The PDK used here is ASAP7 with modified .lib files: the timing, capacitance and power values were changed, while the .lef, .gds and wire RC files are unchanged. All results below are for the modified .lib, and differ from what the original PDK gives.

File: src/rtl/nibble_serial_adder.sv
// Multi-nibble add/subtract sequencer: feeds one external 4-bit adder slice per
// clock (LS nibble first), chains the carry, and returns the result with flags.
module nibble_serial_adder #(
  parameter int NIB = 4
) (
  input  logic              clk,
  input  logic              rst_n,
  input  logic              in_valid,
  output logic              in_ready,
  input  logic [4*NIB-1:0]  op_a,
  input  logic [4*NIB-1:0]  op_b,
  input  logic              op_sub,
  output logic [3:0]        slice_a,
  output logic [3:0]        slice_b,
  output logic              slice_cin,
  input  logic [3:0]        slice_res,
  input  logic              slice_cout,
  output logic              out_valid,
  input  logic              out_ready,
  output logic [4*NIB-1:0]  result,
  output logic              carry_out,
  output logic              overflow,
  output logic              zero
);
  localparam int W  = 4 * NIB;
  localparam int IW = (NIB > 1) ? $clog2(NIB) : 1;

  typedef enum logic [1:0] {IDLE, RUN, DONE} state_e;

  state_e                 state_q, state_d;
  logic [IW-1:0]          idx_q, idx_d;
  logic                   cy_q, cy_d;
  logic [NIB-1:0][3:0]    a_q, a_d, b_q, b_d, res_q, res_d, res_upd;
  logic                   cout_q, cout_d, ovf_q, ovf_d, zero_q, zero_d;

  // Current result with the in-flight nibble merged, so the zero flag sees the final word.
  always_comb begin
    res_upd         = res_q;
    res_upd[idx_q]  = slice_res;
  end

  always_comb begin
    state_d   = state_q;
    idx_d     = idx_q;
    cy_d      = cy_q;
    a_d       = a_q;
    b_d       = b_q;
    res_d     = res_q;
    cout_d    = cout_q;
    ovf_d     = ovf_q;
    zero_d    = zero_q;
    in_ready  = 1'b0;
    out_valid = 1'b0;
    slice_a   = 4'h0;
    slice_b   = 4'h0;
    slice_cin = 1'b0;
    case (state_q)
      IDLE: begin
        in_ready = 1'b1;
        if (in_valid) begin
          a_d     = op_a;
          b_d     = op_b ^ {W{op_sub}};
          cy_d    = op_sub;
          idx_d   = '0;
          res_d   = '0;
          state_d = RUN;
        end
      end
      RUN: begin
        slice_a   = a_q[idx_q];
        slice_b   = b_q[idx_q];
        slice_cin = cy_q;
        res_d     = res_upd;
        cy_d      = slice_cout;
        idx_d     = idx_q + 1'b1;
        if (idx_q == IW'(NIB - 1)) begin
          state_d = DONE;
          cout_d  = slice_cout;
          ovf_d   = (a_q[NIB-1][3] == b_q[NIB-1][3]) && (slice_res[3] != a_q[NIB-1][3]);
          zero_d  = (res_upd == '0);
        end
      end
      DONE: begin
        out_valid = 1'b1;
        if (out_ready) state_d = IDLE;
      end
      default: state_d = IDLE;
    endcase
  end

  always_ff @(posedge clk or negedge rst_n) begin
    if (!rst_n) begin
      state_q <= IDLE;
      idx_q   <= '0;
      cy_q    <= 1'b0;
      a_q     <= '0;
      b_q     <= '0;
      res_q   <= '0;
      cout_q  <= 1'b0;
      ovf_q   <= 1'b0;
      zero_q  <= 1'b0;
    end else begin
      state_q <= state_d;
      idx_q   <= idx_d;
      cy_q    <= cy_d;
      a_q     <= a_d;
      b_q     <= b_d;
      res_q   <= res_d;
      cout_q  <= cout_d;
      ovf_q   <= ovf_d;
      zero_q  <= zero_d;
    end
  end

  assign result    = res_q;
  assign carry_out = cout_q;
  assign overflow  = ovf_q;
  assign zero      = zero_q;
endmodule

File: config.mk
export PLATFORM = asap7
export DESIGN_NAME = nibble_serial_adder
export DESIGN_NICKNAME = d
export VERILOG_FILES = /design/src/rtl/nibble_serial_adder.sv
export SDC_FILE = /design/constraint.sdc
export NUM_CORES = 1
export LEC_CHECK = 0
export BC_NLDM_LIB_FILES = /design/modified/asap7sc7p5t_AO_RVT_FF_nldm_211120.lib /design/modified/asap7sc7p5t_INVBUF_RVT_FF_nldm_220122.lib /design/modified/asap7sc7p5t_OA_RVT_FF_nldm_211120.lib /design/modified/asap7sc7p5t_SIMPLE_RVT_FF_nldm_211120.lib /design/modified/asap7sc7p5t_SEQ_RVT_FF_nldm_220123.lib
export BUFFER_PORTS_ARGS = -buffer_cell BUFx2_ASAP7_75t_R
export CAP_MARGIN = 5
export CORE_MARGIN = 1
export CORE_UTILIZATION = 50
export CORNER = BC
export DETAILED_ROUTE_END_ITERATION = 6
export GPL_TIMING_DRIVEN = 1
export PLACE_DENSITY = 0.75
export SYNTH_ARGS = -nofsm -noshare
export SYNTH_HDL_FRONTEND = slang
export SYNTH_SLANG_ARGS = --single-unit
File: constraint.sdc
# times in ps, capacitances in fF
create_clock -name clk -period 370 [get_ports clk]
set_clock_uncertainty 15 [all_clocks]
set_input_delay 18.5 -clock clk [delete_from_list [all_inputs] [get_ports clk]]
set_output_delay 18.5 -clock clk [all_outputs]
set_load 0.5 [all_outputs]
File: asap7_excerpts/config.mk
# Excerpt of asap7/config.mk
# The design's config.mk overrides what is set with ?=.
export DONT_USE_CELLS          = *x1p*_ASAP7* *xp*_ASAP7*
export DONT_USE_CELLS          += SDF* ICG*
export IO_PLACER_H             ?= M4
export IO_PLACER_V             ?= M5
export PLACE_DENSITY ?= 0.60
export MIN_ROUTING_LAYER       ?= M2
export MIN_CLK_ROUTING_LAYER   ?= M4
export MAX_ROUTING_LAYER       ?= M7
File: asap7_excerpts/tech.lef
# Excerpt of asap7/lef/asap7_tech_1x_201209.lef
LAYER M2
  TYPE ROUTING ;
  DIRECTION HORIZONTAL ;
  WIDTH 0.018 ;
  PITCH 0.045 0.036 ;
END M2
LAYER M3
  TYPE ROUTING ;
  DIRECTION VERTICAL ;
  PITCH 0.036 ;
  WIDTH 0.018 ;
END M3
LAYER M4
  TYPE ROUTING ;
  DIRECTION HORIZONTAL ;
  PITCH 0.048 ;
  WIDTH 0.024 ;
END M4
LAYER M5
  TYPE ROUTING ;
  DIRECTION VERTICAL ;
  PITCH 0.048 ;
  WIDTH 0.024 ;
END M5
LAYER M6
  TYPE ROUTING ;
  DIRECTION HORIZONTAL ;
  PITCH 0.064 ;
  WIDTH 0.032 ;
END M6
LAYER M7
  TYPE ROUTING ;
  DIRECTION VERTICAL ;
  PITCH 0.064 ;
  WIDTH 0.032 ;
  TYPE ROUTING ;
  DIRECTION VERTICAL ;
END M7
# Excerpt of asap7/lef/asap7sc7p5t_28_R_1x_220121a.lef
SITE asap7sc7p5t
  CLASS CORE ;
  SIZE 0.054 BY 0.270 ;
END asap7sc7p5t
File: asap7_excerpts/setRC.tcl
# Excerpt of asap7/setRC.tcl
# kohm/um and fF/um, for estimates until the routed wires are extracted.
set_layer_rc -layer M2 -resistance 4.62311E-02 -capacitance 1.84542E-01
set_layer_rc -layer M3 -resistance 3.63251E-02 -capacitance 1.53955E-01
set_layer_rc -layer M4 -resistance 2.03083E-02 -capacitance 1.89434E-01
set_layer_rc -layer M5 -resistance 1.93005E-02 -capacitance 1.71593E-01
set_layer_rc -layer M6 -resistance 1.18619E-02 -capacitance 1.76146E-01
set_layer_rc -layer M7 -resistance 1.25311E-02 -capacitance 1.47030E-01
set_wire_rc -signal -resistance 3.23151E-02 -capacitance 1.73323E-01
set_wire_rc -clock -resistance 5.13971E-02 -capacitance 1.44549E-01
File: asap7_excerpts/modified/cells.lib
/* Modified .lib (not the original ASAP7 values) */
/* An excerpt, not the whole library; the values are the modified ones that the flow read. It holds,
   for a selection of cell families, the type with the most total area after synthesis (run 1). It
   also covers part of the worst setup path after layout (run 1). Delay tables are given for some
   arcs of that path, cut to the rows and columns near its slews and loads. The other tables are
   samples, cut to their first index points. All files have the units and conditions of the first.
   Other cells, attributes and tables are omitted. */
/* /design/modified/asap7sc7p5t_AO_RVT_FF_nldm_211120.lib (modified) */
library (asap7sc7p5t_AO_RVT_FF_nldm_211120) {
  delay_model : table_lookup;
  capacitive_load_unit (1,ff);
  leakage_power_unit : "1pW";
  time_unit : "1ps";
  voltage_unit : "1V";
  nom_voltage : 0.77;
  lu_table_template (delay_template_7x7_x1) {
    variable_1 : input_net_transition;
    variable_2 : total_output_net_capacitance;
  }
  cell (AO32x1_ASAP7_75t_R) {
    area : 0.11664;
    leakage_power () {
      value : 47.0086;
    }
    pin (Y) {
      direction : output;
      function : "(A1 * A2 * A3) + (B1 * B2)";
      max_capacitance : 46.08;
      timing () {
        related_pin : "A1";
        timing_sense : positive_unate;
        timing_type : combinational;
        cell_rise (delay_template_7x7_x1) {
          index_1 ("5, 10");
          index_2 ("0.72, 1.44");
          values ( \
            "14.4817, 16.7929", \
            "15.6511, 17.9571" \
          );
        }
      }
    }
    pin (A1) {
      direction : input;
      capacitance : 0.450306;
    }
    pin (A2) {
      direction : input;
      capacitance : 0.380487;
    }
    pin (A3) {
      direction : input;
      capacitance : 0.419133;
    }
    pin (B1) {
      direction : input;
      capacitance : 0.393586;
    }
    pin (B2) {
      direction : input;
      capacitance : 0.358902;
    }
  }
}
/* /design/modified/asap7sc7p5t_INVBUF_RVT_FF_nldm_220122.lib (modified) */
library (asap7sc7p5t_INVBUF_RVT_FF_nldm_211120) {
  lu_table_template (delay_template_7x7_x1) {
    variable_1 : input_net_transition;
    variable_2 : total_output_net_capacitance;
  }
  cell (BUFx2_ASAP7_75t_R) {
    area : 0.0729;
    leakage_power () {
      value : 57.4059;
    }
    pin (Y) {
      direction : output;
      function : "A";
      max_capacitance : 92.16;
      timing () {
        related_pin : "A";
        timing_sense : positive_unate;
        timing_type : combinational;
        cell_fall (delay_template_7x7_x1) {
          index_1 ("5, 10, 20");
          index_2 ("1.44, 2.88");
          values ( \
            "21.0303, 24.5006", \
            "23.6018, 27.0748", \
            "28.509, 31.9957" \
          );
        }
      }
    }
    pin (A) {
      direction : input;
      capacitance : 0.455863;
    }
  }
  cell (INVx1_ASAP7_75t_R) {
    area : 0.04374;
    leakage_power () {
      value : 11.0895;
    }
    pin (Y) {
      direction : output;
      function : "!A";
      max_capacitance : 46.08;
    }
    pin (A) {
      direction : input;
      capacitance : 0.615344;
    }
  }
  cell (INVx3_ASAP7_75t_R) {
    area : 0.0729;
    pin (Y) {
      direction : output;
      function : "!A";
      max_capacitance : 92.16;
      timing () {
        related_pin : "A";
        timing_sense : negative_unate;
        timing_type : combinational;
        cell_fall (delay_template_7x7_x1) {
          index_1 ("80, 160");
          index_2 ("2.88, 5.76, 11.52, 23.04");
          values ( \
            "15.8308, 23.1595, 34.3397, 51.1407", \
            "19.3191, 29.0116, 44.0923, 66.7693" \
          );
        }
      }
    }
    pin (A) {
      direction : input;
      capacitance : 1.7635;
    }
  }
}
/* /design/modified/asap7sc7p5t_OA_RVT_FF_nldm_211120.lib (modified) */
library (asap7sc7p5t_OA_RVT_FF_nldm_211120) {
  lu_table_template (delay_template_7x7_x1) {
    variable_1 : input_net_transition;
    variable_2 : total_output_net_capacitance;
  }
  power_lut_template (power_template_7x7_x1) {
    variable_1 : input_transition_time;
    variable_2 : total_output_net_capacitance;
  }
  cell (OA21x2_ASAP7_75t_R) {
    area : 0.10206;
    leakage_power () {
      value : 71.0358;
    }
    pin (Y) {
      direction : output;
      function : "(A1 * B) + (A2 * B)";
      max_capacitance : 92.16;
      timing () {
        related_pin : "A1";
        timing_sense : positive_unate;
        timing_type : combinational;
        cell_fall (delay_template_7x7_x1) {
          index_1 ("5, 10");
          index_2 ("1.44, 2.88");
          values ( \
            "15.4598, 17.7217", \
            "16.4306, 18.6879" \
          );
        }
      }
      internal_power () {
        related_pin : "B";
        when : "(!A1 * A2)";
        rise_power (power_template_7x7_x1) {
          index_1 ("5, 10");
          index_2 ("1.44, 2.88, 5.76");
          values ( \
            "0.234366, 0.245212, 0.257298", \
            "0.227998, 0.238124, 0.250852" \
          );
        }
      }
    }
    pin (A1) {
      direction : input;
      capacitance : 0.457584;
    }
    pin (A2) {
      direction : input;
      capacitance : 0.479883;
    }
    pin (B) {
      direction : input;
      capacitance : 0.470878;
    }
  }
}
/* /design/modified/asap7sc7p5t_SIMPLE_RVT_FF_nldm_211120.lib (modified) */
library (asap7sc7p5t_SIMPLE_RVT_FF_nldm_250407) {
  lu_table_template (delay_template_7x7) {
    variable_1 : input_net_transition;
    variable_2 : total_output_net_capacitance;
  }
  power_lut_template (power_template_7x7) {
    variable_1 : input_transition_time;
    variable_2 : total_output_net_capacitance;
  }
  cell (AND2x2_ASAP7_75t_R) {
    area : 0.08748;
    cell_leakage_power : 42.9531;
    leakage_power () {
      value : 42.9531;
    }
    pin (Y) {
      direction : output;
      function : "(A * B)";
      max_capacitance : 92.16;
      timing () {
        related_pin : "A";
        timing_sense : positive_unate;
        timing_type : combinational;
        cell_rise (delay_template_7x7) {
          index_1 ("5, 10");
          index_2 ("1.44, 2.88, 5.76");
          values ( \
            "17.7384, 20.7757, 26.0151", \
            "18.9223, 21.9568, 27.1893" \
          );
        }
      }
    }
    pin (A) {
      direction : input;
      capacitance : 0.441111;
    }
    pin (B) {
      direction : input;
      capacitance : 0.450069;
    }
  }
  cell (NAND2x1_ASAP7_75t_R) {
    area : 0.08748;
    cell_leakage_power : 40.8928;
    leakage_power () {
      value : 40.8928;
    }
    pin (Y) {
      direction : output;
      function : "(!A) + (!B)";
      max_capacitance : 46.08;
      timing () {
        related_pin : "A";
        timing_sense : negative_unate;
        timing_type : combinational;
        cell_rise (delay_template_7x7) {
          index_1 ("5, 10");
          index_2 ("0.72, 1.44, 2.88");
          values ( \
            "10.0814, 12.6844, 17.7441", \
            "12.2122, 14.8307, 19.9248" \
          );
        }
      }
      internal_power () {
        related_pin : "B";
        rise_power (power_template_7x7) {
          index_1 ("5, 10, 20");
          index_2 ("0.72, 1.44, 2.88");
          values ( \
            "0.385898, 0.421911, 0.454863", \
            "0.351962, 0.383207, 0.41955", \
            "0.339964, 0.358656, 0.383733" \
          );
        }
      }
    }
    pin (A) {
      direction : input;
      capacitance : 0.992662;
    }
    pin (B) {
      direction : input;
      capacitance : 0.994106;
    }
  }
  cell (NOR2x1_ASAP7_75t_R) {
    area : 0.08748;
    cell_leakage_power : 22.9365;
    leakage_power () {
      value : 22.9365;
    }
    pin (Y) {
      direction : output;
      function : "(!A * !B)";
      max_capacitance : 46.08;
      timing () {
        related_pin : "A";
        timing_sense : negative_unate;
        timing_type : combinational;
        cell_rise (delay_template_7x7) {
          index_1 ("5, 10, 20");
          index_2 ("0.72, 1.44");
          values ( \
            "5.76612, 7.3715", \
            "6.80184, 8.45846", \
            "8.13618, 10.1113" \
          );
        }
      }
    }
    pin (A) {
      direction : input;
      capacitance : 0.838869;
    }
    pin (B) {
      direction : input;
      capacitance : 0.850226;
    }
  }
  cell (OR3x1_ASAP7_75t_R) {
    area : 0.08748;
    cell_leakage_power : 33.4911;
    leakage_power () {
      value : 33.4911;
    }
    pin (Y) {
      direction : output;
      function : "(A) + (B) + (C)";
      max_capacitance : 46.08;
      timing () {
        related_pin : "A";
        timing_sense : positive_unate;
        timing_type : combinational;
        cell_rise (delay_template_7x7) {
          index_1 ("5, 10, 20");
          index_2 ("0.72, 1.44, 2.88");
          values ( \
            "12.2822, 14.8413, 19.6379", \
            "14.0124, 16.5747, 21.3806", \
            "16.3757, 18.975, 23.8466" \
          );
        }
      }
    }
    pin (A) {
      direction : input;
      capacitance : 0.712528;
    }
    pin (B) {
      direction : input;
      capacitance : 0.668374;
    }
    pin (C) {
      direction : input;
      capacitance : 0.704432;
    }
  }
  cell (TIEHIx1_ASAP7_75t_R) {
    area : 0.04374;
    cell_leakage_power : 0.536205;
    leakage_power () {
      value : 0.536205;
    }
    pin (H) {
      direction : output;
      function : "1";
    }
  }
  cell (XNOR2x2_ASAP7_75t_R) {
    area : 0.16038;
    cell_leakage_power : 72.5516;
    leakage_power () {
      value : 72.5516;
    }
    pin (Y) {
      direction : output;
      function : "(A * B) + (!A * !B)";
      max_capacitance : 92.16;
      timing () {
        related_pin : "A";
        timing_sense : non_unate;
        timing_type : combinational;
        cell_rise (delay_template_7x7) {
          index_1 ("5, 10");
          index_2 ("1.44, 2.88");
          values ( \
            "20.1132, 22.3126", \
            "21.234, 23.4386" \
          );
        }
      }
    }
    pin (A) {
      direction : input;
      capacitance : 0.85497;
    }
    pin (B) {
      direction : input;
      capacitance : 0.801329;
    }
  }
}
/* /design/modified/asap7sc7p5t_SEQ_RVT_FF_nldm_220123.lib (modified) */
library (asap7sc7p5t_SEQ_RVT_FF_nldm_220123) {
  lu_table_template (delay_template_7x7) {
    variable_1 : input_net_transition;
    variable_2 : total_output_net_capacitance;
  }
  power_lut_template (passive_power_template_7x1) {
    variable_1 : input_transition_time;
  }
  cell (DFFASRHQNx1_ASAP7_75t_R) {
    area : 0.37908;
    leakage_power () {
      value : 89.6154;
    }
    pin (QN) {
      direction : output;
      function : "IQN";
      max_capacitance : 46.08;
      timing () {
        related_pin : "CLK";
        timing_sense : non_unate;
        timing_type : rising_edge;
        cell_rise (delay_template_7x7) {
          index_1 ("40, 80, 160");
          index_2 ("11.52, 23.04");
          values ( \
            "112.889, 155.921", \
            "120.098, 163.038", \
            "129.355, 172.421" \
          );
        }
      }
    }
    pin (CLK) {
      direction : input;
      capacitance : 0.437742;
      internal_power () {
        when : "(!D * !RESETN * !SETN * !QN)";
        rise_power (passive_power_template_7x1) {
          index_1 ("5, 10, 20");
          values ( \
            "0.418125, 0.412075, 0.406215" \
          );
        }
      }
    }
    pin (D) {
      direction : input;
      capacitance : 0.542383;
    }
    pin (RESETN) {
      direction : input;
      capacitance : 0.698531;
    }
    pin (SETN) {
      direction : input;
      capacitance : 1.01308;
    }
    ff (IQN,IQNN) {
      clear : "!SETN";
      clocked_on : "CLK";
      next_state : "!D";
      preset : "!RESETN";
    }
  }
}
(results with the modified .lib)
# Cells and area after synthesis (run 1), for the excerpt's cell types
# cell n area_um2
set synth_cells_by_type {}
lappend synth_cells_by_type {DFFASRHQNx1 56 21.228}
lappend synth_cells_by_type {NAND2x1 35 3.062}
lappend synth_cells_by_type {OA21x2 28 2.858}
lappend synth_cells_by_type {AO32x1 21 2.449}
lappend synth_cells_by_type {BUFx2 29 2.114}
lappend synth_cells_by_type {INVx1 45 1.968}
lappend synth_cells_by_type {AND2x2 17 1.487}
lappend synth_cells_by_type {XNOR2x2 8 1.283}
lappend synth_cells_by_type {NOR2x1 10 0.875}
lappend synth_cells_by_type {OR3x1 4 0.350}
lappend synth_cells_by_type {INVx3 1 0.073}
lappend synth_cells_by_type {TIEHIx1 1 0.044}
lappend synth_cells_by_type {{types not in the excerpt (15)} 84 8.952}
lappend synth_cells_by_type {{all cells} 339 46.743}

# Worst setup path after layout (run 1), arc by arc
# Loads are pin plus wire capacitance. Wire resistance can move a delay away from a plain table lookup.
dict set report layout_launch {
  kind {register to output}
  launch_clock_arrival_ps 64.7
}
# cell arc edge_in_out input_wire_delay_ps input_transition_ps output_load_fF arc_delay_ps
set layout_arcs {}
lappend layout_arcs {DFFASRHQNx1 {CLK to QN} {rise to rise} 0.0 51.6 13.78 122.2}
lappend layout_arcs {INVx3 {A to Y} {rise to fall} 2.7 130.0 7.92 31.4}
lappend layout_arcs {OA211x2 {C to Y} {fall to fall} 1.3 47.0 0.48 35.7}
lappend layout_arcs {OA21x2 {A1 to Y} {fall to fall} 0.0 8.5 0.70 15.0}
lappend layout_arcs {BUFx2 {A to Y} {fall to fall} 0.1 6.4 0.86 20.3}
dict set report layout_capture {
  t_arrival_ps 293.5
  required_ps 336.5
  path_slack_ps 43.0
}

(results with the modified .lib)
==> results of run 1 <==
[routing by layer]
layer	up-vias	global-route usage [%]
M1	1525	-
M2	2125	19.1
M3	278	20.1
M4	53	2.96
M5	0	2.51
M6	0	0
M7	-	0
[final timing paths]
kind	cells past startpoint	slack, ps	start	end
setup / recovery	4	43	idx_q[0]$_DFFE_PN0P_	slice_b[3]
hold / removal	6	5	out_ready	state_q[1]$_DFFE_PN0P_
setup reg to reg	5	51	state_q[1]$_DFFE_PN0P_	a_q[9]$_DFFE_PN0P_
hold reg to reg	1	37	overflow$_DFFE_PN0P_	overflow$_DFFE_PN0P_
max in group asynchronous	5	205	rst_n	result[14]$_DFFE_PN0P_
min in group asynchronous	4	16	rst_n	cy_q$_DFFE_PN0P_
[flip-flops by register name (all words and copies together), names as in the netlist]
register   cells
result        16
carry_out      1
overflow       1
b_q           16
cy_q           1
zero           1
state_q        2
a_q           16
idx_q          2
[critical path, delay by kind of cell (launching register included)]
kind	cells	cell delay, ps
flip-flops	1	122
AO/OA/AOI/OAI	2	51
buffers and inverters	2	52
[logic make-up after synthesis]
logic type / after synthesis
AO/OA/AOI/OAI: 99
XOR/XNOR: 16
buffers and inverters: 84
flip-flops: 56
other: 1
AND/OR/NAND/NOR: 83
[stage by stage]
stage	power, mW	instance area, um^2	util, %	setup slack [ps]	std cells
CTS	1.46	61.8	68.0	47.5	612
global placement	1.29	53.7	59.1	93.4	501
finish	1.47	64.1	70.5	43.0	643
global route	1.52	64.1	70.5	33.7	643
floorplan	1.21	49.1	-	136	394
detailed placement	1.30	53.7	59.1	88.1	501
[placed cells by master (no fill, tap or decap)]
master	synthesis	layout
INVx1	45	45
INVx2	1	3
AND2x2	17	17
NOR2x1	10	10
TIEHIx1	1	56
XNOR2x2	8	8
OR2x2	2	2
AND3x1	9	9
AO22x1	1	1
NAND2x1	35	35
AOI21x1	1	1
BUFx4f	0	1
XOR2x2	8	8
AND4x1	3	3
AND2x4	1	1
NAND2x2	1	1
BUFx2	29	210
AO21x1	27	27
OA211x2	20	20
OA21x2	28	28
DFFASRHQNx1	56	56
BUFx6f	3	1
AO32x1	21	21
BUFx3	5	2
OR3x1	4	4
OAI21x1	1	1
INVx3	1	1
AND5x1	1	1
[report_power, final]
group          internal [mW]  switching (mW)  leakage, nW
sequential             0.462          0.0773         3.00
clock                 0.0357          0.0644        0.223
combinational          0.554           0.280         14.8
[area by class of cell]
type	count	share of cell area, %
Tie cell	56	3.82
Multi-Input combinational cell	198	31.8
Clock inverter	2	0.182
Clock buffer	6	0.751
Tap cell	70	3.19
Inverter	47	3.28
Sequential cell	56	33.1
Timing Repair Buffer	208	23.8
==> flow_metrics.env, run 1 <==
export IMPL_cp_end_kind="output pin"
export IMPL_clockBufferDepth=2
export IMPL_yosysWarnings=1
export IMPL_cp_max_fo=19
export IMPL_grt_overflow_total=0
export IMPL_nets=614
export IMPL_cts_resized=0
export IMPL_slowest_stage="DFFASRHQNx1"
export IMPL_grt_max_degree=57
export IMPL_fmax_mhz=3060
export IMPL_clock_sinks=56
export IMPL_status="complete, no violations"
export IMPL_hold_viol=0
export IMPL_grt_usage_pct=9.20
export IMPL_cts_post_setup_buffers_inserted=0
export IMPL_top_level_ports=72
export IMPL_hpwl_um=675
export IMPL_route_vias_total=3981
export IMPL_dieArea_um2=136
export IMPL_async_reset_ff_share_pct=100
export IMPL_n_antenna_cell=0
export IMPL_io_buffers=71
export IMPL_synth_cell_types=27
export IMPL_synth_most_common_cell="DFFASRHQNx1"
export IMPL_tightest_slew_ps=192
export IMPL_syn_inst=339
export IMPL_yosys_top_cells_area="DFFASRHQNx1 (45%), NAND2x1 (6.6%), OA21x2 (6.1%), AO32x1 (5.2%), AO21x1 (5.1%)"
export IMPL_whs_ps=5.01
export IMPL_dr_wl_m4_um=114
export IMPL_crit_type="reg -> out"
export IMPL_synth_fa_ha_area_share_pct=0
export IMPL_ys_ff_latch=56
export IMPL_power_density_nw_per_um2=23000
export IMPL_synth_common_cells="DFFASRHQNx1 (56), INVx1 (45), NAND2x1 (35), BUFx2 (29), OA21x2 (28)"
export IMPL_total_leakage_power_nw=18.0
export IMPL_yosysTopAreaCellShare_pct=45.4
export IMPL_core_um2=90.8
export IMPL_start_util_pct=51.5
export IMPL_rows=35
export IMPL_yosysSeqAreaShare_pct=45.4
export IMPL_routabilityCongestion=0.571
export IMPL_yosys_area_share_simple_pct=15.9
export IMPL_critPathRequiredTime_ps=337
export IMPL_synth_xor_area_share_pct=5.49
export IMPL_cts_buffers=5
export IMPL_final_seq_area_um2=21.2
export IMPL_cap_violations=0
export IMPL_fill_cells=468
export IMPL_die_x_um=11.7
export IMPL_path_cells="INVx3 -> OA211x2 -> OA21x2 -> BUFx2"
export IMPL_h_tree_depth=2
export IMPL_setup_violations=0
export IMPL_crit_arrival_ps=293
export IMPL_routed_wl_m3_um=554
export IMPL_clk_latency_ps=66
export IMPL_vdd_drop_max_mv=6.23
export IMPL_post_route_drc_count=0
export IMPL_routed_wirelength_um=1050
export IMPL_holdBufCountCts=103
export IMPL_ant_nets=0
export IMPL_die_h_um=11.7
export IMPL_synthesis_area_um2=46.7
export IMPL_top_layer="M5"
export IMPL_dr_first_iter_drc_count=155
export IMPL_drt_wirelength_per_cell_um=1.63
export IMPL_grt_pass1_wl_um=1650
export IMPL_ys_flop_type="DFFASRHQNx1"
export IMPL_drive_gt1_share_pct=52.9
export IMPL_wirelength_m2_um=336
export IMPL_slew_headroom_pct=40.0
export IMPL_hp_class="in -> reg"
export IMPL_critPathMaxStageDelay_ps=122
export IMPL_cts_root_buf="BUFx2"
export IMPL_clk_pin_slew_worst_paths_ps=52
export IMPL_multi_input_comb_area_um2=20.4
export IMPL_cts_tree="built"
export IMPL_syn_area_per_cell_um2=0.138
export IMPL_synth_comb_area_leader="compound AO/OA/AOI/OAI gates"
export IMPL_yosys_area_top_type="DFFASRHQNx1"
export IMPL_fin_setup_tns_ps=0
export IMPL_drv_slew=0
export IMPL_dr_pass1_iters=4
export IMPL_final_period_utilization_pct=88.4
export IMPL_layout_area_overhead_vs_synth_pct=37.1
export IMPL_synth_compound_area_share_pct=22.2
export IMPL_min_period_ps=327
export IMPL_rsz0062_at_grt="false"
export IMPL_grt_pass1_vias=3662
export IMPL_startpoint_type="flip-flop"
export IMPL_viasPerCell=6.19
(Power assumes the default switching activity.)
==> inputs of run 2 (changes only) <==
ABC_AREA = 1   (was default)
BUFFER_PORTS_ARGS = -buffer_cell BUFx4_ASAP7_75t_R   (was -buffer_cell BUFx2_ASAP7_75t_R)
PLACE_DENSITY = 0.74   (was 0.75)
(results with the modified .lib)
==> run 2 against run 1 <==
  * Non-clock buffer count down 17
  * Core utilization up 0.27 points
  * Synthesized cell count down 2.7%
  * Worst setup slack worse by 18 ps
  * Combinational power up 14%
  * Critical path type unchanged
  * Critical endpoint unchanged
  * Highest routed layer unchanged
==> flow_metrics.env, run 2 <==
export IMPL_synth_fa_ha_area_share_pct=0
export IMPL_ys_flop_type="DFFASRHQNx1"
export IMPL_yosys_top_cells_area="DFFASRHQNx1 (44%), NOR2x1 (14%), AO21x1 (7.2%), OAI22x1 (6.0%), XOR2x2 (5.3%)"
export IMPL_layout_area_overhead_vs_synth_pct=39.3
export IMPL_final_seq_area_um2=21.2
export IMPL_dr_first_iter_drc_count=53
export IMPL_fill_cells=497
export IMPL_hpwl_um=655
export IMPL_die_x_um=11.8
export IMPL_tightest_slew_ps=258
export IMPL_yosys_area_share_simple_pct=18.9
export IMPL_fmax_mhz=2900
export IMPL_synth_most_common_cell="NOR2x1"
export IMPL_routabilityCongestion=0.548
export IMPL_grt_max_degree=57
export IMPL_min_period_ps=345
export IMPL_dr_pass1_iters=3
export IMPL_core_um2=95.0
export IMPL_clk_pin_slew_worst_paths_ps=53
export IMPL_clk_latency_ps=65
export IMPL_synth_cell_types=25
export IMPL_status="complete, no violations"
export IMPL_final_common_cell="BUFx2"
export IMPL_yosysWarnings=1
export IMPL_io_buffers=71
export IMPL_cts_resized=0
export IMPL_route_vias_total=3696
export IMPL_rows=36
export IMPL_post_route_drc_count=0
export IMPL_routed_wl_m3_um=533
export IMPL_utilization_pct=70.8
export IMPL_path_cells="BUFx3 -> NOR2x2 -> INVx3 -> OAI22x1 -> OA21x2 -> BUFx4"
export IMPL_slowest_stage="DFFASRHQNx1"
export IMPL_wirelength_m2_um=332
export IMPL_final_period_utilization_pct=93.2
export IMPL_routed_wirelength_um=1020
export IMPL_critical_path_top_delay_family="buffers and inverters"
export IMPL_cts_root_buf="BUFx2"
export IMPL_yosysSeqAreaShare_pct=44.0
export IMPL_multi_input_comb_area_um2=22.4
export IMPL_nets=591
export IMPL_grt_overflow_total=0
export IMPL_drv_slew=0
export IMPL_slew_headroom_pct=19.5
export IMPL_dieArea_um2=140
export IMPL_critPathMaxStageDelay_ps=95
export IMPL_p_total_mw=1.68
export IMPL_dr_wl_m4_um=104
export IMPL_ant_nets=0
export IMPL_crit_arrival_ps=311
export IMPL_viasPerCell=5.94
export IMPL_top_level_ports=72
export IMPL_final_cell_mix="BUFx2 (120), NOR2x1 (79), BUFx4 (71)"
export IMPL_crit_type="reg -> out"
export IMPL_critPathRequiredTime_ps=337
export IMPL_whs_ps=3.27
export IMPL_rsz0062_at_grt="false"
export IMPL_synth_common_cells="NOR2x1 (79), DFFASRHQNx1 (56), AO21x1 (40), INVx1 (24), BUFx2 (22)"
export IMPL_grt_usage_pct=9.08
export IMPL_h_tree_depth=2
export IMPL_vdd_drop_max_mv=6.96
export IMPL_startpoint_type="flip-flop"
export IMPL_cp_end_kind="output pin"
export IMPL_cts_buffers=5
export IMPL_synth_compound_area_share_pct=22.2
export IMPL_cp_buffers_inverters=3
export IMPL_fin_setup_tns_ps=0
export IMPL_die_h_um=11.8
export IMPL_cp_max_fo=12
export IMPL_grt_pass1_wl_um=1650
export IMPL_hold_viol=0
export IMPL_start_util_pct=50.8
export IMPL_cts_tree="built"
export IMPL_yosysTopAreaCellShare_pct=44.0
export IMPL_power_density_nw_per_um2=25000
export IMPL_cap_violations=0
export IMPL_drt_wirelength_per_cell_um=1.63
export IMPL_clock_sinks=56
export IMPL_syn_area_per_cell_um2=0.146
export IMPL_grt_pass1_vias=3628
export IMPL_synth_comb_area_leader="compound AO/OA/AOI/OAI gates"
export IMPL_async_reset_ff_share_pct=100
export IMPL_syn_inst=330
export IMPL_drive_gt1_share_pct=43.3
export IMPL_n_antenna_cell=0
export IMPL_synthesis_area_um2=48.3
export IMPL_hp_class="in -> reg"
export IMPL_clockBufferDepth=2
export IMPL_setup_violations=0
export IMPL_ys_ff_latch=56
export IMPL_synth_xor_area_share_pct=5.31
export IMPL_yosys_area_top_type="DFFASRHQNx1"
export IMPL_total_leakage_power_nw=18.3
==> run 2: cell count changes after synthesis, moves of 19 or more <==
| cell | before | now |
|---|---|---|
| NOR2x1 | 10 | 79 |
| INVx1 | 45 | 24 |
| OA211x2 | 20 | 0 |
| OAI22x1 | 0 | 20 |
| NAND2x1 | 35 | 1 |
| OA21x2 | 28 | 9 |
==> run 2: logic make-up (layout without fill, tap and decap cells) <==
kind of cell | after synthesis | in the layout
XOR/XNOR | 16 | 16
AND/OR/NAND/NOR | 95 | 95
flip-flops | 56 | 56
buffers and inverters | 65 | 230
AO/OA/AOI/OAI | 97 | 97
other | 1 | 56
==> run 2: worst paths after layout <==
kind	from	to	slack, ps	depth (start not counted)
max	idx_q[1]$_DFFE_PN0P_	slice_b[3]	25	6
min	op_sub	b_q[12]$_DFFE_PN0P_	3	4
max reg2reg	state_q[1]$_DFFE_PN0P_	a_q[13]$_DFFE_PN0P_	81	4
min reg2reg	result[7]$_DFFE_PN0P_	result[7]$_DFFE_PN0P_	47	2
max in group asynchronous	rst_n	result[8]$_DFFE_PN0P_	263	3
min in group asynchronous	rst_n	result[15]$_DFFE_PN0P_	17	3
==> run 2: timing repair <==
action	in CTS	in global routing
hold endpoints to repair	112	22
hold buffers	102	13
setup buffers	0	0
==> run 2: power breakdown <==
group          internal, mW  switching, mW
clock network         0.131         0.0670
registers             0.462         0.0754
logic                 0.598          0.351
total                  1.19          0.493
==> run 2: cell type report <==
type                    count  share of cell area, %
multi-input cells         208                   33.3
clock buffers               8                   2.02
repair buffers            191                   24.1
well taps                  72                   3.12
inverters                  31                   2.25
tie cells                  56                   3.64
flip-flops and latches     56                   31.6
==> run 2: worst min-delay path, stage by stage <==
cell and delay [ps]:
BUFx2 15, BUFx4 41, XOR2x2 23, AO21x1 11
==> run 2: metrics by stage <==
stage                     std cells  instance area, um^2  worst slack (ps)
after floorplan                 385                 50.7               139
after global placement          499                 57.5               104
after detailed placement        499                 57.5               103
after CTS                       609                 66.3              23.6
after global routing            622                 67.3              13.9
final                           622                 67.3              25.3
==> run 2: metal layers <==
metal	GRT usage (%)	share of wire (%)	vias to the layer above
M5	2.53	4.4	0
M7	0	0	-
M6	0	0	0
M1	-	-	1463
M3	20.4	53	233
M2	18.4	33	1958
M4	2.76	10	42
==> inputs of run 3 (changes only) <==
SETUP_SLACK_MARGIN = 30.0   (was default)
(results with the modified .lib)
==> run 3 against run 2 <==
  * Clock-buffer cell count is the same
  * Routed wire length decreased by 0.30%
  * Hold slack got worse by 0.084 ps
  * Combinational power increased by 0.5%
  * Register-to-register slack about the same
  * Cell count increased by 0.16%
  * Worst setup slack better by 21 ps
  * Critical path depth stayed put
  * Clock power about the same
  * Power increased by 0.11%
  * Core utilization is 0.11 points higher
  * Via count grew 0.49%
  * Critical endpoint is now slice_b[1]
  * Largest cell class unchanged
  * Largest power group unchanged
==> flow_metrics.env, run 3 (same netlist as run 2, synthesis figures left out) <==
export IMPL_cap_violations=0
export IMPL_setup_violations=0
export IMPL_fin_setup_tns_ps=0
export IMPL_final_period_utilization_pct=87.3
export IMPL_tightest_slew_ps=256
export IMPL_routed_wl_m3_um=531
export IMPL_fill_cells=495
export IMPL_hp_class="in -> reg"
export IMPL_start_util_pct=50.8
export IMPL_cts_tree="built"
export IMPL_grt_pass1_wl_um=1650
export IMPL_grt_usage_pct=9.08
export IMPL_die_h_um=11.8
export IMPL_critPathRequiredTime_ps=337
export IMPL_drive_gt1_share_pct=43.6
export IMPL_status="complete, no violations"
export IMPL_ant_nets=0
export IMPL_fin_area_um2=67.4
export IMPL_dr_first_iter_drc_count=53
export IMPL_dr_wl_m4_um=104
export IMPL_slew_headroom_pct=20.2
export IMPL_placed_cell_area_um2=57.5
export IMPL_cts_root_buf="BUFx2"
export IMPL_startpoint_type="flip-flop"
export IMPL_fmax_mhz=3090
export IMPL_wirelength_m2_um=331
export IMPL_hold_depth=4
export IMPL_grt_overflow_total=0
export IMPL_h_tree_depth=2
export IMPL_power_density_nw_per_um2=25000
export IMPL_final_cell_mix="BUFx2 (120), NOR2x1 (79), BUFx4 (71)"
export IMPL_routabilityCongestion=0.548
export IMPL_clk_latency_ps=64
export IMPL_die_x_um=11.8
export IMPL_fin_cells=623
export IMPL_crit_arrival_ps=290
export IMPL_crit_type="reg -> out"
export IMPL_nets=592
export IMPL_clockBufferDepth=2
export IMPL_route_vias_total=3714
export IMPL_cp_max_fo=12
export IMPL_cp_end_kind="output pin"
export IMPL_min_period_ps=323
export IMPL_dp_cells=499
export IMPL_io_buffers=71
export IMPL_core_um2=95.0
export IMPL_rsz0062_at_grt="false"
export IMPL_drv_slew=0
export IMPL_hpwl_um=655
export IMPL_cts_buffers=5
export IMPL_total_leakage_power_nw=18.3
export IMPL_grt_max_degree=57
export IMPL_n_antenna_cell=0
export IMPL_drt_wirelength_per_cell_um=1.62
export IMPL_reg2reg_depth=4
export IMPL_layout_area_overhead_vs_synth_pct=39.5
export IMPL_post_route_drc_count=0
export IMPL_vdd_drop_max_mv=6.95
export IMPL_hold_viol=0
export IMPL_final_common_cell="BUFx2"
export IMPL_top_level_ports=72
export IMPL_rows=36
export IMPL_routed_wirelength_um=1010
export IMPL_whs_ps=3.19
export IMPL_clk_pin_slew_worst_paths_ps=53
export IMPL_clock_sinks=56
export IMPL_grt_pass1_vias=3630
export IMPL_dieArea_um2=140
export IMPL_viasPerCell=5.96
export IMPL_dr_pass1_iters=4
==> run 3: cell types whose count changed in the layout (fill, tap and decap cells not counted) <==
cell,change
BUFx3,+1
INVx1,-1
INVx2,+1
==> run 3: timing repair <==
| item | 4_1_cts | 5_1_grt |
|---|---|---|
| endpoints found under the setup margin | 8 | 8 |
| hold buffers | 102 | 13 |
| setup buffers | 1 | 0 |
| endpoints found under the hold margin | 112 | 22 |
| resized for setup | 0 | 1 |
==> run 3: final timing paths <==
| kind | end | startpoint | slack [ps] |
|---|---|---|---|
| worst min register to register | result[7]$_DFFE_PN0P_ | result[7]$_DFFE_PN0P_ | 47 |
| worst max register to register | a_q[13]$_DFFE_PN0P_ | state_q[1]$_DFFE_PN0P_ | 81 |
| worst max-delay path | slice_b[1] | idx_q[1]$_DFFE_PN0P_ | 47 |
| max in group asynchronous | result[8]$_DFFE_PN0P_ | rst_n | 264 |
| min in group asynchronous | result[7]$_DFFE_PN0P_ | rst_n | 17 |
| worst min-delay path | b_q[12]$_DFFE_PN0P_ | op_sub | 3 |
==> run 3: routing by layer <==
layer  share of wire (%)  track usage, %
M3                    52            20.4
M6                     0               0
M2                    33            18.4
M7                     0               0
M5                   4.4            2.53
M4                    10            2.76
==> run 3: layout make-up <==
cell class | instances | area, um^2 | area share, %
multi-input combinational | 208 | 22.4 | 33.3
sequential | 56 | 21.2 | 31.5
timing repair buffer | 192 | 16.3 | 24.2
inverter | 31 | 1.53 | 2.27
tap | 72 | 2.10 | 3.12
tie | 56 | 2.45 | 3.64
clock buffer | 8 | 1.36 | 2.01
==> run 3: where the power goes <==
part           switching (mW)  internal, mW  leakage (nW)
combinational           0.353         0.601          14.6
sequential             0.0731         0.462          2.97
clock                  0.0665         0.131         0.804
==> run 3: worst max-delay path, cell delays in order, from the launching register on <==
cell and delay (ps):
DFFASRHQNx1 80, BUFx3 45, NOR2x2 16, INVx3 23, OAI22x1 15, OA21x2 16
BUFx4 26
==> run 3: metrics by stage <==
step	total power [mW]	utilization [%]	setup slack [ps]
final	1.69	70.9	46.8
after global routing	1.74	70.9	33.0
after CTS	1.68	69.9	30.6
after detailed placement	1.39	60.5	103
after global placement	1.39	60.5	104
after floorplan	1.28	-	139
